This design was run with a modified .lib file in place of the original IHP SG13G2 PDK's. Gate delays, capacitances and power were changed (see the excerpt below), so these are not the results of the original IHP SG13G2. The PDK's .lef, .gds and wire RC files are unchanged.

File: src/rtl/tx_gearbox_66b32b.sv
// rtl/tx_gearbox_66b32b.sv - 66b-to-32b transmit gearbox between 64b/66b encoder and PMA
//
// Purpose: packs 66-bit blocks (sync header + two 32-bit words) into a continuous
// serial-ordered 32-bit stream. Bit 0 of o_data is transmitted first. One input
// pause cycle is inserted every 33 cycles (16 blocks = 33 output words).
//
// Ports:
//   i_clk    - clock
//   i_reset  - asynchronous active-high reset
//   i_data   - encoded word; first word = block bits [33:2], second = [65:34]
//   i_hdr    - sync header, sampled only with the first word of a block
//   i_valid  - i_data (and i_hdr on the first word) valid
//   o_ready  - input accepted this cycle when high; low one cycle per 33
//   o_data   - serial-ordered output word
//   o_valid  - o_data valid
//   o_err    - only with TX_GEARBOX_ERR_EN: one-cycle pulse on invalid header
//              or on i_valid while o_ready is low
//
// Optional feature macro: TX_GEARBOX_ERR_EN
module tx_gearbox_66b32b #(
    parameter int DATA_WIDTH = 32,
    parameter int HDR_WIDTH  = 2
) (
    input  logic                  i_clk,
    input  logic                  i_reset,
    input  logic [DATA_WIDTH-1:0] i_data,
    input  logic [HDR_WIDTH-1:0]  i_hdr,
    input  logic                  i_valid,
    output logic                  o_ready,
    output logic [DATA_WIDTH-1:0] o_data,
    output logic                  o_valid
`ifdef TX_GEARBOX_ERR_EN
    ,
    output logic                  o_err
`endif
);

    localparam int         BUF_W     = 96;
    localparam logic [5:0] PAUSE_CNT = 6'd32;

    generate
        if (DATA_WIDTH != 32 || HDR_WIDTH != 2) begin : g_bad_params
            $error("tx_gearbox_66b32b supports only DATA_WIDTH=32 and HDR_WIDTH=2");
        end
    endgenerate

    logic [BUF_W-1:0]      buf_q, buf_d;
    logic [6:0]            fill_q, fill_d;
    logic [5:0]            seq_cnt_q, seq_cnt_d;
    logic                  word_phase_q, word_phase_d;
    logic [DATA_WIDTH-1:0] o_data_q, o_data_d;
    logic                  o_valid_q, o_valid_d;

    logic                  accept;
    logic [33:0]           app_bits;
    logic [6:0]            app_len;
    logic [6:0]            total;
    logic [BUF_W-1:0]      merged;

    assign o_ready = (seq_cnt_q != PAUSE_CNT);
    assign o_data  = o_data_q;
    assign o_valid = o_valid_q;

    always_comb begin
        accept   = i_valid && (seq_cnt_q != PAUSE_CNT);
        app_bits = '0;
        app_len  = '0;
        if (accept) begin
            if (word_phase_q) begin
                app_bits = {2'b00, i_data};
                app_len  = 7'd32;
            end else begin
                // Header goes first on the wire, so it sits in the low bits.
                app_bits = {i_data, i_hdr};
                app_len  = 7'd34;
            end
        end

        // Bits above fill_q are always zero, so OR-ing in the new bits appends them.
        merged = buf_q | ({{(BUF_W-34){1'b0}}, app_bits} << fill_q);
        total  = fill_q + app_len;

        if (total >= 7'd32) begin
            o_data_d  = merged[31:0];
            buf_d     = {32'b0, merged[BUF_W-1:32]};
            fill_d    = total - 7'd32;
            o_valid_d = 1'b1;
        end else begin
            o_data_d  = o_data_q;
            buf_d     = merged;
            fill_d    = total;
            o_valid_d = 1'b0;
        end

        // The pause cycle always advances the sequence; otherwise only accepts do,
        // so an idle source never shifts where the pause lands.
        if (seq_cnt_q == PAUSE_CNT) begin
            seq_cnt_d = 6'd0;
        end else if (accept) begin
            seq_cnt_d = seq_cnt_q + 6'd1;
        end else begin
            seq_cnt_d = seq_cnt_q;
        end

        word_phase_d = word_phase_q ^ accept;
    end

    always_ff @(posedge i_clk or posedge i_reset) begin
        if (i_reset) begin
            buf_q        <= '0;
            fill_q       <= '0;
            seq_cnt_q    <= '0;
            word_phase_q <= 1'b0;
            o_data_q     <= '0;
            o_valid_q    <= 1'b0;
        end else begin
            buf_q        <= buf_d;
            fill_q       <= fill_d;
            seq_cnt_q    <= seq_cnt_d;
            word_phase_q <= word_phase_d;
            o_data_q     <= o_data_d;
            o_valid_q    <= o_valid_d;
        end
    end

`ifdef TX_GEARBOX_ERR_EN
    logic o_err_q, o_err_d;

    assign o_err = o_err_q;

    always_comb begin
        o_err_d = (accept && !word_phase_q && (i_hdr == 2'b00 || i_hdr == 2'b11))
                || (i_valid && !o_ready);
    end

    always_ff @(posedge i_clk or posedge i_reset) begin
        if (i_reset) begin
            o_err_q <= 1'b0;
        end else begin
            o_err_q <= o_err_d;
        end
    end
`endif

endmodule

File: config.mk
export PLATFORM = ihp-sg13g2
export DESIGN_NAME = tx_gearbox_66b32b
export DESIGN_NICKNAME = d
export VERILOG_FILES = /design/src/rtl/tx_gearbox_66b32b.sv
export SDC_FILE = /design/constraint.sdc
export NUM_CORES = 1
export LEC_CHECK = 0
export ABC_AREA = 1
export BUFFER_PORTS_ARGS = -buffer_cell sg13g2_buf_2
export CAP_MARGIN = 40
export CORE_MARGIN = 30
export CORE_UTILIZATION = 50
export CTS_CLUSTER_SIZE = 5
export DETAILED_ROUTE_END_ITERATION = 8
export LIB_FILES = /design/modified/sg13g2_stdcell_typ_1p20V_25C.lib
export MAX_ROUTING_LAYER = Metal4
export PLACE_DENSITY = 0.69
export SYNTH_ARGS = -nofsm -noshare
export SYNTH_HDL_FRONTEND = slang
export SYNTH_SLANG_ARGS = --single-unit
File: constraint.sdc
create_clock -name i_clk -period 3.2 [get_ports i_clk]
set_clock_uncertainty 0.1 [all_clocks]
set_input_delay 0.16 -clock i_clk [delete_from_list [all_inputs] [get_ports i_clk]]
set_output_delay 0.16 -clock i_clk [all_outputs]
set_load 0.005 [all_outputs]
File: ihp-sg13g2_excerpts/config.mk
# From ihp-sg13g2/config.mk (excerpt)
# The design's config.mk overrides what is set with ?=.
export DONT_USE_CELLS += \
sg13g2_lgcp_1 \
sg13g2_sighold \
sg13g2_slgcp_1 \
sg13g2_dfrbp_2
export MIN_ROUTING_LAYER    ?= Metal2
export MAX_ROUTING_LAYER    ?= Metal5
File: ihp-sg13g2_excerpts/tech.lef
# From ihp-sg13g2/lef/sg13g2_tech.lef (excerpt)
LAYER Metal2
  TYPE ROUTING ;
  DIRECTION VERTICAL ;
  PITCH 0.48 ;
  WIDTH 0.20 ;
END Metal2
LAYER Metal3
  TYPE ROUTING ;
  DIRECTION HORIZONTAL ;
  PITCH 0.42 ;
  WIDTH 0.20 ;
END Metal3
LAYER Metal4
  TYPE ROUTING ;
  DIRECTION VERTICAL ;
  PITCH 0.48 ;
  WIDTH 0.20 ;
END Metal4
LAYER Metal5
  TYPE ROUTING ;
  DIRECTION HORIZONTAL ;
  PITCH 0.42 ;
  WIDTH 0.20 ;
END Metal5
# From ihp-sg13g2/lef/sg13g2_stdcell.lef (excerpt)
SITE CoreSite
  CLASS CORE ;
  SIZE 0.48 BY 3.78 ;
END CoreSite
File: ihp-sg13g2_excerpts/setRC.tcl
# From ihp-sg13g2/setRC.tcl (excerpt)
# Resistance in kohm and capacitance in pF, per um of wire. Final timing uses extracted values instead.
set_layer_rc -layer Metal2 -resistance 2.53519E-03 -capacitance 1.69121E-04
set_layer_rc -layer Metal3 -resistance 1.54329E-03 -capacitance 1.82832E-04
set_layer_rc -layer Metal4 -resistance 6.31424E-04 -capacitance 1.66454E-04
set_layer_rc -layer Metal5 -resistance 6.84051E-04 -capacitance 8.57431E-05
set_wire_rc -signal -resistance 2.07259E-03 -capacitance 1.73072E-04
set_wire_rc -clock -resistance 2.48603E-03 -capacitance 1.44812E-04
File: ihp-sg13g2_excerpts/modified/cells.lib
/* modified .lib (not the original values) */
/* Excerpt of the modified library that the flow read. Cells: for some kinds of gate, the type with
   the most total area after synthesis of the first run. It also covers part of the worst setup path
   after synthesis of the first run. Some of that path's arcs have their delay table, with only the
   index points near the path's slews and loads. Where several tables fit an arc's edges, the
   slowest sets its delay; tables that set no delay on this path are left out. Further tables are
   examples, with their first few index points only. Everything else is left out. */
/* /design/modified/sg13g2_stdcell_typ_1p20V_25C.lib (modified) */
library (sg13g2_stdcell_typ_1p20V_25C) {
  delay_model : table_lookup;
  capacitive_load_unit (1,pf);
  leakage_power_unit : "1pW";
  time_unit : "1ns";
  voltage_unit : "1V";
  nom_voltage : 1.2;
  power_lut_template (POWER_7x7ds1) {
    variable_1 : input_transition_time;
    variable_2 : total_output_net_capacitance;
  }
  lu_table_template (TIMING_DELAY_7x7ds1) {
    variable_1 : input_net_transition;
    variable_2 : total_output_net_capacitance;
  }
  power_lut_template (passive_POWER_7x1ds1) {
    variable_1 : input_transition_time;
  }
  cell (sg13g2_a21oi_1) {
    area : 9.072;
    cell_leakage_power : 124.78;
    pin (Y) {
      direction : "output";
      function : "!((A1*A2)+B1)";
      timing () {
        related_pin : "A1";
        timing_sense : negative_unate;
        timing_type : combinational;
        cell_rise (TIMING_DELAY_7x7ds1) {
          index_1 ("0.0186, 0.0966, 0.174");
          index_2 ("0.001, 0.0234");
          values ( \
            "0.0562922, 0.214444", \
            "0.0871774, 0.253394", \
            "0.104084, 0.286142" \
          );
        }
      }
      internal_power () {
        related_pin : "B1";
        rise_power (POWER_7x7ds1) {
          index_1 ("0.0186, 0.0966");
          index_2 ("0.001, 0.0234, 0.039");
          values ( \
            "0.00233707, 0.00280336, 0.00276035", \
            "0.00227512, 0.00254401, 0.00259406" \
          );
        }
      }
    }
    pin (A1) {
      direction : "input";
      capacitance : 0.00280295;
    }
    pin (A2) {
      direction : "input";
      capacitance : 0.00283603;
    }
    pin (B1) {
      direction : "input";
      capacitance : 0.00267681;
    }
  }
  cell (sg13g2_and2_1) {
    area : 9.072;
    pin (X) {
      direction : "output";
      function : "(A*B)";
      timing () {
        related_pin : "B";
        timing_sense : positive_unate;
        timing_type : combinational;
        cell_fall (TIMING_DELAY_7x7ds1) {
          index_1 ("0.0186, 0.0966");
          index_2 ("0.001, 0.0234, 0.039");
          values ( \
            "0.0792638, 0.152175, 0.197393", \
            "0.125602, 0.199972, 0.245376" \
          );
        }
      }
    }
    pin (A) {
      direction : "input";
      capacitance : 0.00322905;
    }
    pin (B) {
      direction : "input";
      capacitance : 0.00322087;
    }
  }
  cell (sg13g2_and3_1) {
    area : 12.7008;
    cell_leakage_power : 316.79;
    pin (X) {
      direction : "output";
      function : "(A*B*C)";
    }
    pin (A) {
      direction : "input";
      capacitance : 0.00322036;
    }
    pin (B) {
      direction : "input";
      capacitance : 0.0031933;
    }
    pin (C) {
      direction : "input";
      capacitance : 0.00320355;
    }
  }
  cell (sg13g2_buf_1) {
    area : 7.2576;
    cell_leakage_power : 185.333;
    pin (X) {
      direction : "output";
      function : "A";
    }
    pin (A) {
      direction : "input";
      capacitance : 0.0026029;
    }
  }
  cell (sg13g2_buf_8) {
    area : 23.5872;
    pin (X) {
      direction : "output";
      function : "A";
      timing () {
        related_pin : "A";
        timing_sense : positive_unate;
        timing_type : combinational;
        cell_rise (TIMING_DELAY_7x7ds1) {
          index_1 ("0.0186, 0.0966");
          index_2 ("0.001, 0.1872, 0.312");
          values ( \
            "0.0687206, 0.158315, 0.212271", \
            "0.115225, 0.206265, 0.260038" \
          );
        }
      }
    }
    pin (A) {
      direction : "input";
      capacitance : 0.00985065;
    }
  }
  cell (sg13g2_dfrbpq_1) {
    area : 48.9888;
    cell_leakage_power : 1107.82;
    pin (Q) {
      direction : "output";
      function : "IQ";
      timing () {
        related_pin : "CLK";
        timing_sense : non_unate;
        timing_type : rising_edge;
        cell_rise (TIMING_DELAY_7x7ds1) {
          index_1 ("0.0186, 0.0966");
          index_2 ("0.001, 0.0234, 0.039");
          values ( \
            "0.189138, 0.268083, 0.320495", \
            "0.234598, 0.314239, 0.366792" \
          );
        }
      }
    }
    pin (CLK) {
      direction : "input";
      capacitance : 0.00288047;
      internal_power () {
        rise_power (passive_POWER_7x1ds1) {
          index_1 ("0.0186, 0.0966, 0.174");
          values ( \
            "0.0177853, 0.0171634, 0.0172059" \
          );
        }
      }
    }
    pin (D) {
      direction : "input";
      capacitance : 0.0014764;
    }
    pin (RESET_B) {
      direction : "input";
      capacitance : 0.00529013;
    }
    ff (IQ,IQN) {
      clear : "RESET_B'";
      clocked_on : "CLK";
      next_state : "D";
    }
  }
  cell (sg13g2_inv_1) {
    area : 5.4432;
    cell_leakage_power : 132.937;
    pin (Y) {
      direction : "output";
      function : "!(A)";
    }
    pin (A) {
      direction : "input";
      capacitance : 0.0025807;
    }
  }
  cell (sg13g2_inv_4) {
    area : 10.8864;
    pin (Y) {
      direction : "output";
      function : "!(A)";
      timing () {
        related_pin : "A";
        timing_sense : negative_unate;
        timing_type : combinational;
        cell_rise (TIMING_DELAY_7x7ds1) {
          index_1 ("0.0186, 0.0966");
          index_2 ("0.001, 0.0936");
          values ( \
            "0.0126996, 0.0641513", \
            "0.0236102, 0.0963862" \
          );
        }
      }
    }
    pin (A) {
      direction : "input";
      capacitance : 0.010099;
    }
  }
  cell (sg13g2_mux2_1) {
    area : 18.144;
    cell_leakage_power : 312.851;
    pin (X) {
      direction : "output";
      function : "(!S*A0)+(S*A1)";
      timing () {
        related_pin : "A0";
        timing_sense : positive_unate;
        timing_type : combinational;
        cell_rise (TIMING_DELAY_7x7ds1) {
          index_1 ("0.0186, 0.0966, 0.174");
          index_2 ("0.001, 0.0234, 0.039");
          values ( \
            "0.100314, 0.189982, 0.246345", \
            "0.145406, 0.235497, 0.291982", \
            "0.176091, 0.267316, 0.323983" \
          );
        }
      }
    }
    pin (A0) {
      direction : "input";
      capacitance : 0.00278055;
    }
    pin (A1) {
      direction : "input";
      capacitance : 0.00288461;
    }
    pin (S) {
      direction : "input";
      capacitance : 0.00505031;
    }
  }
  cell (sg13g2_nand3_1) {
    area : 9.072;
    cell_leakage_power : 103.75;
    pin (Y) {
      direction : "output";
      function : "!(A*B*C)";
      timing () {
        related_pin : "A";
        timing_sense : negative_unate;
        timing_type : combinational;
        cell_fall (TIMING_DELAY_7x7ds1) {
          index_1 ("0.0186, 0.0966, 0.174");
          index_2 ("0.001, 0.0234");
          values ( \
            "0.0535941, 0.219896", \
            "0.0846931, 0.264839", \
            "0.104473, 0.307841" \
          );
        }
      }
      internal_power () {
        related_pin : "C";
        rise_power (POWER_7x7ds1) {
          index_1 ("0.0186, 0.0966, 0.174");
          index_2 ("0.001, 0.0234");
          values ( \
            "0.00407465, 0.0040953", \
            "0.00370681, 0.00391045", \
            "0.00381057, 0.00381272" \
          );
        }
      }
    }
    pin (A) {
      direction : "input";
      capacitance : 0.00302376;
    }
    pin (B) {
      direction : "input";
      capacitance : 0.00315996;
    }
    pin (C) {
      direction : "input";
      capacitance : 0.00312813;
    }
  }
  cell (sg13g2_nor2_1) {
    area : 7.2576;
    cell_leakage_power : 95.362;
    pin (Y) {
      direction : "output";
      function : "!(A+B)";
      timing () {
        related_pin : "B";
        timing_sense : negative_unate;
        timing_type : combinational;
        cell_fall (TIMING_DELAY_7x7ds1) {
          index_1 ("0.0186, 0.0966");
          index_2 ("0.001, 0.0234");
          values ( \
            "0.0250101, 0.0840643", \
            "0.049244, 0.13655" \
          );
        }
      }
    }
    pin (A) {
      direction : "input";
      capacitance : 0.00316231;
    }
    pin (B) {
      direction : "input";
      capacitance : 0.00303582;
    }
  }
  cell (sg13g2_o21ai_1) {
    area : 9.072;
    cell_leakage_power : 257.079;
    pin (Y) {
      direction : "output";
      function : "!((A1+A2)*B1)";
      timing () {
        related_pin : "B1";
        timing_sense : negative_unate;
        timing_type : combinational;
        when : "(!A1 * A2)";
        cell_rise (TIMING_DELAY_7x7ds1) {
          index_1 ("0.0186, 0.0966");
          index_2 ("0.001, 0.0234, 0.039");
          values ( \
            "0.0353853, 0.140215, 0.210804", \
            "0.0674892, 0.198796, 0.270919" \
          );
        }
      }
    }
    pin (A1) {
      direction : "input";
      capacitance : 0.00333783;
    }
    pin (A2) {
      direction : "input";
      capacitance : 0.00330719;
    }
    pin (B1) {
      direction : "input";
      capacitance : 0.00317753;
    }
  }
  cell (sg13g2_xnor2_1) {
    area : 14.5152;
    cell_leakage_power : 348.633;
    pin (Y) {
      direction : "output";
      function : "!(A^B)";
      timing () {
        related_pin : "B";
        timing_sense : non_unate;
        timing_type : combinational;
        cell_rise (TIMING_DELAY_7x7ds1) {
          index_1 ("0.0966, 0.174");
          index_2 ("0.001, 0.0234, 0.039");
          values ( \
            "0.0663864, 0.190276, 0.269752", \
            "0.0820046, 0.220437, 0.300766" \
          );
        }
      }
    }
    pin (A) {
      direction : "input";
      capacitance : 0.00545314;
    }
    pin (B) {
      direction : "input";
      capacitance : 0.00493566;
    }
  }
}
(results with the modified .lib)
; Use of the excerpt's cells after synthesis of the first run
[synth_cell_usage]
columns = cell, n, total_area_um2
row1 = dfrbpq_1, 142, 6956.4
row2 = nand3_1, 263, 2385.9
row3 = a21oi_1, 132, 1197.5
row4 = nor2_1, 149, 1081.4
row5 = inv_1, 116, 631.4
row6 = buf_1, 67, 486.3
row7 = o21ai_1, 39, 353.8
row8 = xnor2_1, 11, 159.7
row9 = buf_8, 6, 141.5
row10 = and3_1, 10, 127.0
row11 = mux2_1, 4, 72.6
row12 = and2_1, 4, 36.3
row13 = inv_4, 1, 10.9
row14 = other types (12), 373, 3197.0
row15 = all cells, 1317, 16837.6

; Cell delays on the worst setup path before layout of the first run
; OpenSTA, ideal clock, no wires.
[synth_path_start]
path_kind = register to register
launch_clock_arrival_ns = 0.0000
[synth_path_arcs]
columns = cell, arc, edge_in_out, input_slew_ns, fanout, load_pF, cell_delay_ns, out_arrival_ns
row1 = dfrbpq_1, CLK->Q, rise->rise, 0.0000, 4, 0.0153, 0.2285, 0.2285
row2 = nor2_1, B->Y, rise->fall, 0.0870, 1, 0.0030, 0.0538, 0.2823
row3 = nand3_1, C->Y, fall->rise, 0.0346, 2, 0.0090, 0.0753, 0.3576
row4 = nand2_2, A->Y, rise->fall, 0.0718, 3, 0.0108, 0.0812, 0.4388
row5 = nor2_2, B->Y, fall->rise, 0.0647, 5, 0.0172, 0.1121, 0.5509
row6 = nand3_1, A->Y, rise->fall, 0.1067, 4, 0.0165, 0.2137, 0.7646
row7 = nor2_2, B->Y, fall->rise, 0.2043, 4, 0.0170, 0.1599, 0.9245
row8 = nand2_2, A->Y, rise->fall, 0.1345, 4, 0.0139, 0.1122, 1.0367
row9 = o21ai_1, B1->Y, fall->rise, 0.0872, 1, 0.0050, 0.0862, 1.1230
row10 = xnor2_1, B->Y, rise->rise, 0.1371, 3, 0.0093, 0.1233, 1.2463
row11 = nand2_1, A->Y, rise->fall, 0.1071, 1, 0.0041, 0.0861, 1.3324
row12 = buf_4, A->X, fall->fall, 0.0628, 10, 0.0395, 0.1360, 1.4684
row13 = inv_4, A->Y, fall->rise, 0.0560, 5, 0.0292, 0.0367, 1.5051
row14 = buf_8, A->X, rise->rise, 0.0328, 10, 0.0596, 0.1054, 1.6106
row15 = nand3_1, C->Y, rise->fall, 0.0531, 1, 0.0032, 0.0998, 1.7104
row16 = and2_1, B->X, fall->fall, 0.0759, 1, 0.0015, 0.1149, 1.8252
[synth_path_end]
t_arrival_ns = 1.8252
t_required_ns = 2.9559
path_slack_ns = 1.1307

(results with the modified .lib)
==> results of run 1 <==
final timing paths:
| check | startpoint | end | slack, ps | cells past startpoint |
|---|---|---|---|---|
| max | word_phase_q | buf_q[0] | 380 | 13 |
| min | i_data[30] | buf_q[94] | 120 | 6 |
| max reg2reg | word_phase_q | buf_q[0] | 380 | 13 |
| min reg2reg | o_data[26] | o_data[26] | 230 | 2 |
| max in group asynchronous | i_reset | o_data[9] | 2110 | 5 |
| min in group asynchronous | i_reset | fill_q[4] | 210 | 3 |
worst reg2reg max path: stages (launching register included):
cell	delay (ps)
sg13g2_dfrbpq_1	350
sg13g2_buf_1	260
sg13g2_buf_2	210
sg13g2_buf_1	200
sg13g2_nand2_1	90
sg13g2_o21ai_1	130
sg13g2_nand4_1	240
sg13g2_nand3_1	130
sg13g2_a21oi_1	110
sg13g2_a21oi_1	300
sg13g2_nor2_1	150
sg13g2_nor3_1	230
sg13g2_nor3_1	100
sg13g2_a21oi_1	100
flip-flops by register name, indices dropped and copies added, names as in the netlist:
name and flops:
o_valid 1, fill_q 6, seq_cnt_q 6, buf_q 96, o_data 32, word_phase_q 1
synthesized netlist by cell type, drive strengths merged, types with 11 or more instances:
cell / n / area (um2)
nand3: 263 / 2390
nand2: 188 / 1370
nor2: 151 / 1100
dfrbpq: 142 / 6960
a21oi: 132 / 1200
inv: 117 / 642
buf: 99 / 913
nor3: 72 / 653
nor2b: 43 / 390
o21ai: 39 / 354
nand4: 22 / 240
xnor2: 11 / 160
area by class of cell:
| class | instances | area [um2] | share of cell area |
|---|---|---|---|
| clock buffer | 63 | 1630 | 0.0838 |
| timing repair buffer | 240 | 1900 | 0.0977 |
| multi-input combinational | 959 | 8330 | 0.428 |
| inverter | 117 | 642 | 0.0330 |
| sequential | 142 | 6960 | 0.358 |
power by group through the flow:
stage	Combinational (mW)	Clock, mW	Sequential [mW]
6_report	5.21	2.38	5.77
5_1_grt	5.75	2.50	5.82
4_1_cts	5.15	2.40	5.78
3_5_place_dp	5.12	0	5.81
3_3_place_gp	5.03	0	5.80
2_1_floorplan	3.91	0	5.76
layout by cell type, fill, tap and decap left out, types with 2 or more instances in the layout:
cell type and instances:
sg13g2_nand3_1 263, sg13g2_nand2_1 186, sg13g2_buf_1 159, sg13g2_nor2_1 149, sg13g2_dfrbpq_1 142, sg13g2_a21oi_1 132, sg13g2_inv_1 116, sg13g2_buf_2 93
sg13g2_nor3_1 72, sg13g2_nor2b_1 43, sg13g2_o21ai_1 39, sg13g2_buf_8 33, sg13g2_nand4_1 22, sg13g2_buf_16 16, sg13g2_xnor2_1 11, sg13g2_and3_1 10
sg13g2_a21o_1 10, sg13g2_nand2b_1 6, sg13g2_and2_1 4, sg13g2_mux2_1 4, sg13g2_nand2_2 2, sg13g2_nor2_2 2, sg13g2_nand3b_1 2, sg13g2_xor2_1 2
kinds of logic after synthesis:
kind of cell	after synthesis
simple gates	761
buf+inv	216
compound gates	181
flops	142
xor+xnor	13
mux	4
layer usage:
metal / wire length (um) / part of all wire / vias up / global-route usage
Metal3: 16700 / 0.43 / 248 / 0.136
Metal1: - / - / 4890 / -
Metal4: 1640 / 0.042 / 0 / 0.00147
Metal5: 0 / 0 / - / -
Metal2: 20400 / 0.53 / 4353 / 0.225
through the flow:
stage                     total power, mW  cell area (um2)  instances
after floorplan                      9.67            16800       1317
after global placement               10.8            17800       1453
after detailed placement             10.9            17800       1454
after CTS                            13.3            19400       1518
after global routing                 14.1            19500       1521
final                                13.4            19500       1521
repair_timing:
action	in CTS	in global routing
endpoints found under the hold margin	2	0
setup buffers	0	3
setup endpoints to repair	0	50
resized for setup	0	5
hold buffers	1	0
==> report_table.html, run 1 <==
<table>
<tr><th>Metric</th><th>Value</th></tr>
<tr><th colspan="2">Power</th></tr>
<tr><td>Static Leakage</td><td>1200 nW</td></tr>
<tr><td>Power share of the clock group</td><td>0.178</td></tr>
<tr><td>IR drop worst, VDD</td><td>11200 uV</td></tr>
<tr><td>Fraction of power spent switching nets</td><td>0.293</td></tr>
<tr><td>Part of the total power dissipated in sequential elements</td><td>0.432</td></tr>
<tr><td>Net Switching</td><td>3.92 mW</td></tr>
<tr><td>Relative contribution of combinational cells to total power</td><td>0.390</td></tr>
<tr><td>Ratio of total power to cell area</td><td>686 nW/um2</td></tr>
<tr><td>Int Pwr</td><td>9.44 mW</td></tr>
<tr><th colspan="2">GRT</th></tr>
<tr><td>Antenna violations before repair</td><td>0</td></tr>
<tr><td>Vias in the first global route</td><td>9480</td></tr>
<tr><td>Wire length of the first global-routing pass</td><td>61300 um</td></tr>
<tr><td>Global router's overall resource usage</td><td>0.122</td></tr>
<tr><td>Remaining global-route overflow</td><td>0</td></tr>
<tr><td>Pin count of the biggest net entering global routing</td><td>17</td></tr>
<tr><th colspan="2">Clock tree</th></tr>
<tr><td>CTS HTree Levels</td><td>5</td></tr>
<tr><td>Clock transition time at the flip-flop clock pins of the worst setup and hold paths</td><td>30 ps</td></tr>
<tr><td>CTS tree</td><td>done</td></tr>
<tr><td>Clk Tree Root Cell</td><td>sg13g2_buf_8</td></tr>
<tr><td>Clk buf depth</td><td>3</td></tr>
<tr><td>Number of clock sinks seen by CTS</td><td>142</td></tr>
<tr><td>Clock latency of the later-clocked register in the worst-skew pair</td><td>530 ps</td></tr>
<tr><td>Num CTS Buffers</td><td>49</td></tr>
<tr><th colspan="2">Critical path</th></tr>
<tr><td>Critical path's most frequent cell</td><td>sg13g2_a21oi_1</td></tr>
<tr><td>Chain of cells forming the critical path</td><td>buf_1 &gt; buf_2 &gt; buf_1 &gt; nand2_1 &gt; o21ai_1 &gt; nand4_1 &gt; nand3_1 &gt; a21oi_1 &gt; a21oi_1 &gt; nor2_1 &gt; nor3_1 &gt; nor3_1 &gt; a21oi_1</td></tr>
<tr><td>Endpoint required time on the critical path</td><td>3440 ps</td></tr>
<tr><td>Capturing element type of the critical path</td><td>flip-flop</td></tr>
<tr><td>Max incr delay on CP</td><td>350 ps</td></tr>
<tr><td>Crit path DAT</td><td>3070 ps</td></tr>
<tr><td>Kind of cell adding the most delay to the critical path</td><td>simple AND/OR/NAND/NOR gates</td></tr>
<tr><td>Kind of critical path</td><td>reg2reg</td></tr>
<tr><td>Nature of the critical path startpoint</td><td>flip-flop</td></tr>
<tr><td>Maximum fanout count along the critical path</td><td>8</td></tr>
<tr><td>Slowest cell on the critical path</td><td>sg13g2_dfrbpq_1</td></tr>
<tr><td>CP Buf/Inv Count</td><td>3</td></tr>
<tr><th colspan="2">Run status</th></tr>
<tr><td>Violations in the final reports</td><td>fanout limit</td></tr>
<tr><td>Result of the run</td><td>finished with violations</td></tr>
<tr><th colspan="2">Yosys</th></tr>
<tr><td>Compound-Gate Fraction of Synth Area</td><td>0.0997</td></tr>
<tr><td>Dominant combinational cell family by area after synthesis</td><td>simple AND/OR/NAND/NOR gates</td></tr>
<tr><td>Post-synthesis cell area</td><td>16800 um2</td></tr>
<tr><td>Sequential cell area fraction in the yosys report</td><td>0.413</td></tr>
<tr><td>Flops &amp; latches, synth</td><td>142</td></tr>
<tr><td>Number of standard cells after synthesis</td><td>1317</td></tr>
<tr><td>Xor and xnor fraction of the mapped netlist area</td><td>0.0112</td></tr>
<tr><td>Fraction of synthesized area in multiplexers</td><td>0.00431</td></tr>
<tr><td>Main flop type after synthesis</td><td>sg13g2_dfrbpq_1</td></tr>
<tr><td>Syn Area/Cell</td><td>12.8 um2</td></tr>
<tr><td>Share of synthesized cell area in and, or, nand and nor gates</td><td>0.379</td></tr>
<tr><td>Warnings, synthesis</td><td>1</td></tr>
<tr><td>Number of distinct library cells after synthesis</td><td>25</td></tr>
<tr><td>Number of nets produced by synthesis</td><td>1354</td></tr>
<tr><th colspan="2">Timing</th></tr>
<tr><td>Final count of negative-setup-slack endpoints</td><td>0</td></tr>
<tr><td>Pins over their fanout limit</td><td>1</td></tr>
<tr><td>Count of pins over their slew limit</td><td>0</td></tr>
<tr><td>Count of endpoints failing hold in the final timing report</td><td>0</td></tr>
<tr><td>Unrepaired setup endpoints after global routing</td><td>false</td></tr>
<tr><td>Transition time at the pin with the least slew margin</td><td>337 ps</td></tr>
<tr><td>Share of the clock period used by the worst path</td><td>0.882</td></tr>
<tr><td>Setup Total Neg Slack</td><td>0 ps</td></tr>
<tr><td>Min Hold Slack</td><td>123 ps</td></tr>
<tr><td>Min Tclk post-route</td><td>2820 ps</td></tr>
<tr><td>Minimum setup slack in the final design</td><td>377 ps</td></tr>
<tr><td>Maximum clock frequency</td><td>354 MHz</td></tr>
<tr><td>Worst slew margin relative to its limit</td><td>0.866</td></tr>
<tr><th colspan="2">Finish</th></tr>
<tr><td>Layout overhead on the synthesized area</td><td>15.6%</td></tr>
<tr><td>Fraction of layout instances using a drive strength above 1</td><td>0.0973</td></tr>
<tr><td># fillers</td><td>1873</td></tr>
<tr><td>Diodes inserted</td><td>0</td></tr>
<tr><td>Final net count</td><td>1546</td></tr>
<tr><td>Post-layout util</td><td>0.586</td></tr>
<tr><th colspan="2">Floorplan</th></tr>
<tr><td>Die span in x</td><td>244 um</td></tr>
<tr><td>Core region area</td><td>33200 um2</td></tr>
<tr><td>Full die area</td><td>59300 um2</td></tr>
<tr><td>I/O pin count</td><td>71</td></tr>
<tr><td>Total number of tap cells</td><td>0</td></tr>
<tr><td>Die height</td><td>244 um</td></tr>
<tr><td>Std cell rows</td><td>48</td></tr>
<tr><td>Initial cell density of the core</td><td>0.507</td></tr>
<tr><th colspan="2">Placed design</th></tr>
<tr><td>Dpl hpwl</td><td>31500 um</td></tr>
<tr><td>Final weighted congestion of routability-driven global placement</td><td>0.643</td></tr>
<tr><td>Quantity of I/O buffers inserted on ports</td><td>70</td></tr>
<tr><td>Worst slack, placed</td><td>166 ps</td></tr>
<tr><th colspan="2">Routing</th></tr>
<tr><td>Antenna Nets Post-Route</td><td>0</td></tr>
<tr><td>Detailed router's first-iteration violation count</td><td>645</td></tr>
<tr><td>Number of search-and-repair iterations in the first detailed-routing pass</td><td>5</td></tr>
<tr><td>Total wire length after detailed routing</td><td>38700 um</td></tr>
<tr><td>Count of vias placed by the detailed router</td><td>9491</td></tr>
<tr><td>Number of design rule violations left after detail routing</td><td>0</td></tr>
<tr><td>Detail-routed net length per standard cell</td><td>25.5 um</td></tr>
<tr><td>Average via count per standard cell</td><td>6.24</td></tr>
<tr><th colspan="2">Run</th></tr>
<tr><td>Number of violations of the max-capacitance limit</td><td>0</td></tr>
<tr><th colspan="2">Worst hold path</th></tr>
<tr><td>Path type of the worst min-delay path</td><td>in2reg</td></tr>
</table>
No activity file was read; power rests on OpenSTA's default activity.
==> run 2: changes to the inputs <==
CELL_PAD_IN_SITES_DETAIL_PLACEMENT = 1   (was unset)
CELL_PAD_IN_SITES_GLOBAL_PLACEMENT = 2   (was unset)
CORE_UTILIZATION = 38   (was 50)
PLACE_DENSITY = 0.82   (was 0.69)
clock period = 2.8 ns   (was 3.2 ns; I/O delays follow)
(results with the modified .lib)
==> run 2 against run 1 <==
Against the previous run: the flow still finishes with violations (fanout limit); die area rose by 23%; combinational power rose by 23%; core utilization is 13 points lower; clock power rose by 16%; hold slack worse by 3.9 ps; first-iteration DRC count down 30%; worst setup slack got worse by 230 ps; critical path type unchanged; critical endpoint is now buf_q[39].
==> report_table.html, run 2 (synthesized netlist as in run 1, its figures left out) <==
<table>
<tr><th>Metric</th><th>Value</th></tr>
<tr><th colspan="2">Power</th></tr>
<tr><td>IR drop worst, VDD</td><td>22400 uV</td></tr>
<tr><td>Int Pwr</td><td>10.9 mW</td></tr>
<tr><td>Net Switching</td><td>4.78 mW</td></tr>
<tr><td>Ratio of total power to cell area</td><td>793 nW/um2</td></tr>
<tr><td>Relative contribution of combinational cells to total power</td><td>0.406</td></tr>
<tr><td>Power share of the clock group</td><td>0.175</td></tr>
<tr><td>Static Leakage</td><td>1750 nW</td></tr>
<tr><td>Part of the total power dissipated in sequential elements</td><td>0.419</td></tr>
<tr><td>Fraction of power spent switching nets</td><td>0.304</td></tr>
<tr><th colspan="2">Worst hold path</th></tr>
<tr><td>Path type of the worst min-delay path</td><td>in2async</td></tr>
<tr><th colspan="2">GRT</th></tr>
<tr><td>Remaining global-route overflow</td><td>0</td></tr>
<tr><td>Global router's overall resource usage</td><td>0.113</td></tr>
<tr><td>Pin count of the biggest net entering global routing</td><td>17</td></tr>
<tr><td>Antenna violations before repair</td><td>0</td></tr>
<tr><td>Vias in the first global route</td><td>10300</td></tr>
<tr><td>Wire length of the first global-routing pass</td><td>70300 um</td></tr>
<tr><th colspan="2">Critical path</th></tr>
<tr><td>Nature of the critical path startpoint</td><td>flip-flop</td></tr>
<tr><td>Slowest cell on the critical path</td><td>sg13g2_dfrbpq_1</td></tr>
<tr><td>Chain of cells forming the critical path</td><td>nor2_1 &gt; nand3_1 &gt; nand2_2 &gt; nor2_2 &gt; nand3_1 &gt; buf_1 &gt; buf_1 &gt; buf_1 &gt; buf_1 &gt; buf_1 &gt; buf_1 &gt; buf_1 &gt; buf_1 &gt; buf_1 &gt; nor3_2 &gt; a21oi_2 &gt; nand2_1 &gt; nand3_1 &gt; a21oi_1 &gt; a21o_1</td></tr>
<tr><td>Crit path DAT</td><td>2900 ps</td></tr>
<tr><td>Capturing element type of the critical path</td><td>flip-flop</td></tr>
<tr><td>Kind of cell adding the most delay to the critical path</td><td>simple AND/OR/NAND/NOR gates</td></tr>
<tr><td>Critical path's most frequent cell</td><td>sg13g2_buf_1</td></tr>
<tr><td>Setup slack of the worst register-to-register path</td><td>150 ps</td></tr>
<tr><td>Endpoint required time on the critical path</td><td>3050 ps</td></tr>
<tr><td>Kind of critical path</td><td>reg2reg</td></tr>
<tr><td>Max incr delay on CP</td><td>240 ps</td></tr>
<tr><td>CP Buf/Inv Count</td><td>9</td></tr>
<tr><td>Maximum fanout count along the critical path</td><td>3</td></tr>
<tr><th colspan="2">Routing</th></tr>
<tr><td>Detailed router's first-iteration violation count</td><td>450</td></tr>
<tr><td>Count of vias placed by the detailed router</td><td>9630</td></tr>
<tr><td>Number of search-and-repair iterations in the first detailed-routing pass</td><td>5</td></tr>
<tr><td>Detail-routed net length per standard cell</td><td>29.1 um</td></tr>
<tr><td>DR top layer</td><td>Metal4</td></tr>
<tr><td>Number of design rule violations left after detail routing</td><td>0</td></tr>
<tr><td>Amount of wire on Metal4 after detailed routing</td><td>987 um</td></tr>
<tr><td>Metal3 wire length</td><td>19800 um</td></tr>
<tr><td>Total wire length after detailed routing</td><td>45200 um</td></tr>
<tr><td>Antenna Nets Post-Route</td><td>0</td></tr>
<tr><td>Wire length on Metal2</td><td>24400 um</td></tr>
<tr><td>Average via count per standard cell</td><td>6.18</td></tr>
<tr><th colspan="2">Clock tree</th></tr>
<tr><td>CTS HTree Levels</td><td>5</td></tr>
<tr><td>Number of clock sinks seen by CTS</td><td>142</td></tr>
<tr><td>CTS tree</td><td>done</td></tr>
<tr><td>Clk Tree Root Cell</td><td>sg13g2_buf_8</td></tr>
<tr><td>Clock latency of the later-clocked register in the worst-skew pair</td><td>510 ps</td></tr>
<tr><td>Clock transition time at the flip-flop clock pins of the worst setup and hold paths</td><td>40 ps</td></tr>
<tr><td>Clk buf depth</td><td>3</td></tr>
<tr><td>Num CTS Buffers</td><td>49</td></tr>
<tr><th colspan="2">Timing</th></tr>
<tr><td>Worst slew margin relative to its limit</td><td>0.809</td></tr>
<tr><td>Share of the clock period used by the worst path</td><td>0.947</td></tr>
<tr><td>Transition time at the pin with the least slew margin</td><td>479 ps</td></tr>
<tr><td>Min Tclk post-route</td><td>2650 ps</td></tr>
<tr><td>Count of pins over their slew limit</td><td>0</td></tr>
<tr><td>Pins over their fanout limit</td><td>1</td></tr>
<tr><td>Final count of negative-setup-slack endpoints</td><td>0</td></tr>
<tr><td>Count of endpoints failing hold in the final timing report</td><td>0</td></tr>
<tr><td>Maximum clock frequency</td><td>377 MHz</td></tr>
<tr><td>Setup Total Neg Slack</td><td>0 ps</td></tr>
<tr><th colspan="2">Placed design</th></tr>
<tr><td>Final weighted congestion of routability-driven global placement</td><td>0.632</td></tr>
<tr><td>Dpl hpwl</td><td>36600 um</td></tr>
<tr><td>Quantity of I/O buffers inserted on ports</td><td>70</td></tr>
<tr><th colspan="2">Finish</th></tr>
<tr><td>Top register by number of flip-flops</td><td>buf_q</td></tr>
<tr><td>Layout overhead on the synthesized area</td><td>17.8%</td></tr>
<tr><td>Leading cell types in the layout, fill and taps excluded</td><td>263 x sg13g2_nand3_1, 185 x sg13g2_nand2_1, 178 x sg13g2_buf_1, 145 x sg13g2_nor2_1, 140 x sg13g2_dfrbpq_1</td></tr>
<tr><td>Flip-flop count of the largest register after layout</td><td>96</td></tr>
<tr><td>Final net count</td><td>1582</td></tr>
<tr><td>Post-layout util</td><td>0.454</td></tr>
<tr><td>Fraction of layout instances using a drive strength above 1</td><td>0.114</td></tr>
<tr><td>Diodes inserted</td><td>0</td></tr>
<tr><td>Most common cell after layout, fill and taps aside</td><td>sg13g2_nand3_1</td></tr>
<tr><th colspan="2">Floorplan</th></tr>
<tr><td>Die height</td><td>271 um</td></tr>
<tr><td>Die span in x</td><td>271 um</td></tr>
<tr><td>I/O pin count</td><td>71</td></tr>
<tr><td>Initial cell density of the core</td><td>0.385</td></tr>
<tr><td>Std cell rows</td><td>55</td></tr>
<tr><td>Full die area</td><td>73200 um2</td></tr>
<tr><td>Core region area</td><td>43700 um2</td></tr>
<tr><td>Total number of tap cells</td><td>0</td></tr>
<tr><th colspan="2">Run status</th></tr>
<tr><td>Violations in the final reports</td><td>fanout limit</td></tr>
<tr><td>Result of the run</td><td>finished with violations</td></tr>
<tr><th colspan="2">Run</th></tr>
<tr><td>Number of violations of the max-capacitance limit</td><td>0</td></tr>
</table>
## run 2: cell types whose count changed in the layout (fill, tap and decap cells not counted), sizes merged
cell / change
buf: +36
## run 2: worst paths after layout
check | start | to | cells after the start
worst min register to register | seq_cnt_q[1] | seq_cnt_q[1] | 1
worst max register to register | seq_cnt_q[2] | buf_q[39] | 20
worst min-delay path | i_reset | buf_q[49] | 3
worst max-delay path | seq_cnt_q[2] | buf_q[39] | 20
max in group asynchronous | i_reset | buf_q[22] | 5
min in group i_clk | i_data[30] | buf_q[94] | 6
## run 2: stage by stage
| step | instance area [um2] | power [mW] | setup slack, ps | hold slack (ps) | cells |
|---|---|---|---|---|---|
| after floorplan | 16800 | 11.0 | 315 | 206 | 1317 |
| after global placement | 17900 | 12.7 | 162 | 221 | 1474 |
| after detailed placement | 17900 | 12.8 | 66.0 | 227 | 1475 |
| after CTS | 19600 | 15.6 | 83.7 | 99.5 | 1539 |
| after global routing | 19800 | 16.6 | -50.4 | 121 | 1557 |
| final | 19800 | 15.7 | 149 | 119 | 1557 |
## run 2: metal layers
metal,global-route usage,vias up
Metal5,-,-
Metal4,0,0
Metal3,0.128,147
Metal2,0.207,4530
Metal1,-,4953
## run 2: layout make-up
type | instances | area, um2
repair buffers | 276 | 2230
inverters | 117 | 642
fillers | 3221 | 23900
multi-input cells | 959 | 8380
flip-flops and latches | 142 | 6960
clock buffers | 63 | 1630
## run 2: repair_timing
item,CTS,global route
endpoints found under the setup margin,0,110
resized for setup,0,19
setup buffers,0,18
hold buffers,1,0
hold endpoints to repair,1,0
## run 2: power groups by stage
stage / combinational [mW] / sequential, mW / clock [mW]
global placement: 6.05 / 6.62 / 0
CTS: 6.21 / 6.59 / 2.79
global route: 7.08 / 6.65 / 2.88
detailed placement: 6.17 / 6.64 / 0
floorplan: 4.46 / 6.58 / 0
finish: 6.39 / 6.59 / 2.75
## run 2: worst min-delay path, delay by kind of cell
kind                   cells  cell delay (ps)
buffers and inverters      3              430
==> run 3: changes to the inputs <==
ABC_CLOCK_PERIOD_IN_PS = 2800   (was unset)
CELL_PAD_IN_SITES_DETAIL_PLACEMENT = unset   (was 1)
CELL_PAD_IN_SITES_GLOBAL_PLACEMENT = unset   (was 2)
CORE_UTILIZATION = 50   (was 38)
PLACE_DENSITY = 0.69   (was 0.82)
(results with the modified .lib)
==> run 3 against run 2 <==
Against the previous run: the flow still finishes with violations (fanout limit); via count decreased by 0.60%; flip-flop and latch count unchanged; largest power group unchanged; critical path depth decreased by 4.
==> report_table.html, run 3 (synthesized netlist as in run 1, its figures left out) <==
<table>
<tr><th>Metric</th><th>Value</th></tr>
<tr><th colspan="2">Run status</th></tr>
<tr><td>Result of the run</td><td>finished with violations</td></tr>
<tr><td>Violations in the final reports</td><td>fanout limit</td></tr>
<tr><th colspan="2">Timing</th></tr>
<tr><td>Min Tclk post-route</td><td>2580 ps</td></tr>
<tr><td>Worst slew margin relative to its limit</td><td>0.844</td></tr>
<tr><td>Pins over their fanout limit</td><td>1</td></tr>
<tr><td>Count of endpoints failing hold in the final timing report</td><td>0</td></tr>
<tr><td>Share of the clock period used by the worst path</td><td>0.920</td></tr>
<tr><td>Count of pins over their slew limit</td><td>0</td></tr>
<tr><td>Final count of negative-setup-slack endpoints</td><td>0</td></tr>
<tr><td>Unrepaired setup endpoints after global routing</td><td>false</td></tr>
<tr><td>Transition time at the pin with the least slew margin</td><td>390 ps</td></tr>
<tr><td>Setup Total Neg Slack</td><td>0 ps</td></tr>
<tr><td>Maximum clock frequency</td><td>388 MHz</td></tr>
<tr><th colspan="2">Floorplan</th></tr>
<tr><td>Std cell rows</td><td>48</td></tr>
<tr><td>Die height</td><td>244 um</td></tr>
<tr><td>Full die area</td><td>59300 um2</td></tr>
<tr><td>Total number of tap cells</td><td>0</td></tr>
<tr><td>Initial cell density of the core</td><td>0.507</td></tr>
<tr><td>Core region area</td><td>33200 um2</td></tr>
<tr><td>Die span in x</td><td>244 um</td></tr>
<tr><td>I/O pin count</td><td>71</td></tr>
<tr><th colspan="2">GRT</th></tr>
<tr><td>Pin count of the biggest net entering global routing</td><td>17</td></tr>
<tr><td>Wire length of the first global-routing pass</td><td>61300 um</td></tr>
<tr><td>Vias in the first global route</td><td>9434</td></tr>
<tr><td>Antenna violations before repair</td><td>0</td></tr>
<tr><td>Remaining global-route overflow</td><td>0</td></tr>
<tr><td>Global router's overall resource usage</td><td>0.122</td></tr>
<tr><th colspan="2">Clock tree</th></tr>
<tr><td>Num CTS Buffers</td><td>49</td></tr>
<tr><td>Clk Tree Root Cell</td><td>sg13g2_buf_8</td></tr>
<tr><td>Clock latency of the later-clocked register in the worst-skew pair</td><td>500 ps</td></tr>
<tr><td>Clock transition time at the flip-flop clock pins of the worst setup and hold paths</td><td>40 ps</td></tr>
<tr><td>CTS HTree Levels</td><td>5</td></tr>
<tr><td>Number of clock sinks seen by CTS</td><td>142</td></tr>
<tr><td>Clk buf depth</td><td>3</td></tr>
<tr><td>CTS tree</td><td>done</td></tr>
<tr><th colspan="2">Routing</th></tr>
<tr><td>Count of vias placed by the detailed router</td><td>9572</td></tr>
<tr><td>Detailed router's first-iteration violation count</td><td>583</td></tr>
<tr><td>Antenna Nets Post-Route</td><td>0</td></tr>
<tr><td>Total wire length after detailed routing</td><td>39000 um</td></tr>
<tr><td>Detail-routed net length per standard cell</td><td>25.5 um</td></tr>
<tr><td>Number of design rule violations left after detail routing</td><td>0</td></tr>
<tr><td>Average via count per standard cell</td><td>6.26</td></tr>
<tr><td>Number of search-and-repair iterations in the first detailed-routing pass</td><td>5</td></tr>
<tr><th colspan="2">Finish</th></tr>
<tr><td>Top register by number of flip-flops</td><td>buf_q</td></tr>
<tr><td>Layout overhead on the synthesized area</td><td>16.4%</td></tr>
<tr><td>Final net count</td><td>1555</td></tr>
<tr><td>Flip-flop count of the largest register after layout</td><td>96</td></tr>
<tr><td>Fraction of layout instances using a drive strength above 1</td><td>0.107</td></tr>
<tr><td>Diodes inserted</td><td>0</td></tr>
<tr><td>Most common cell after layout, fill and taps aside</td><td>sg13g2_nand3_1</td></tr>
<tr><td>Leading cell types in the layout, fill and taps excluded</td><td>263 x sg13g2_nand3_1, 185 x sg13g2_nand2_1, 156 x sg13g2_buf_1, 148 x sg13g2_nor2_1, 141 x sg13g2_dfrbpq_1</td></tr>
<tr><th colspan="2">Critical path</th></tr>
<tr><td>Cell depth of the worst flop-to-flop path</td><td>16</td></tr>
<tr><td>Nature of the critical path startpoint</td><td>flip-flop</td></tr>
<tr><td>Worst setup startpoint</td><td>seq_cnt_q[3]</td></tr>
<tr><td>Source of the worst register-to-register timing path</td><td>seq_cnt_q[3]</td></tr>
<tr><td>Kind of critical path</td><td>reg2reg</td></tr>
<tr><td>Setup slack of the worst register-to-register path</td><td>220 ps</td></tr>
<tr><td>Endpoint required time on the critical path</td><td>3040 ps</td></tr>
<tr><td>End of the worst register-to-register path</td><td>buf_q[44]</td></tr>
<tr><td>Maximum fanout count along the critical path</td><td>8</td></tr>
<tr><td>Capturing element type of the critical path</td><td>flip-flop</td></tr>
<tr><td>Crit path DAT</td><td>2810 ps</td></tr>
<tr><th colspan="2">Power</th></tr>
<tr><td>Total Power Consumption</td><td>15.4 mW</td></tr>
<tr><td>Ratio of total power to cell area</td><td>785 nW/um2</td></tr>
<tr><td>IR drop worst, VDD</td><td>27800 uV</td></tr>
<tr><td>Static Leakage</td><td>1200 nW</td></tr>
<tr><th colspan="2">Worst hold path</th></tr>
<tr><td>Number of cells on the worst hold path</td><td>6</td></tr>
<tr><td>Min-Delay Startpoint</td><td>i_data[31]</td></tr>
<tr><td>Worst Hold Path EP</td><td>buf_q[95]</td></tr>
<tr><td>Path type of the worst min-delay path</td><td>in2reg</td></tr>
<tr><th colspan="2">Run</th></tr>
<tr><td>Number of violations of the max-capacitance limit</td><td>0</td></tr>
<tr><th colspan="2">Placed design</th></tr>
<tr><td>Quantity of I/O buffers inserted on ports</td><td>70</td></tr>
<tr><td>Dpl hpwl</td><td>31600 um</td></tr>
<tr><td>Final weighted congestion of routability-driven global placement</td><td>0.644</td></tr>
</table>
## run 3: cell types whose count changed in the layout (fill, tap and decap cells not counted), sizes merged
cell	delta
buf	-28
dlygate4sd3	+1
## run 3: critical path: stages (launching register included)
cell and delay, ps:
sg13g2_dfrbpq_1 270, sg13g2_nor2_1 60, sg13g2_nand3_1 90, sg13g2_buf_1 140, sg13g2_buf_1 200, sg13g2_buf_2 200
sg13g2_nand3_1 170, sg13g2_nand2b_1 170, sg13g2_nand2_1 80, sg13g2_nand2_1 110, sg13g2_nor2_1 210, sg13g2_nor2_1 110
sg13g2_inv_1 50, sg13g2_nand3_1 110, sg13g2_nand2_1 80, sg13g2_a21oi_1 130, sg13g2_a21oi_1 120
## run 3: layer usage
metal,global-route usage,vias up,wire length (um)
Metal2,0.225,4364,20500
Metal4,0.000663,0,1760
Metal5,-,-,0
Metal1,-,4894,-
Metal3,0.137,314,16800
## run 3: timing repair
item,in CTS,in global routing
setup buffers,0,3
resized for setup,0,8
endpoints found under the setup margin,0,65
hold endpoints to repair,3,0
hold buffers,2,0
## run 3: worst max-delay path by stage
| stage | end | slack, ps |
|---|---|---|
| after global placement | buf_q[32] | 250 |
| after CTS | buf_q[43] | 130 |
| after detailed placement | buf_q[43] | 170 |
| after global routing | o_data[3] | 2 |
| final | buf_q[44] | 220 |
| after floorplan | buf_q[0] | 310 |
## run 3: final cells by class
cell class	count	area (um2)
sequential	142	6960
fill	1879	13600
multi-input combinational	959	8340
timing repair buffer	249	2020
clock buffer	63	1630
inverter	117	642
## run 3: stage by stage
stage / instances / setup slack (ps) / cell area (um2) / hold WS [ps] / util
final: 1530 / 224 / 19600 / 127 / 0.590
after global placement: 1462 / 247 / 17900 / 221 / 0.539
after floorplan: 1317 / 315 / 16800 / 206 / -
after detailed placement: 1462 / 167 / 17900 / 224 / 0.539
after CTS: 1527 / 126 / 19500 / 89.0 / 0.589
after global routing: 1530 / 2.22 / 19600 / 114 / 0.590
## run 3: where the power goes
part	internal, mW	switching, mW	total (mW)
Clock	1.92	0.797	2.72
Combinational	2.54	3.52	6.06
Sequential	6.38	0.222	6.60
Total	10.8	4.53	15.4
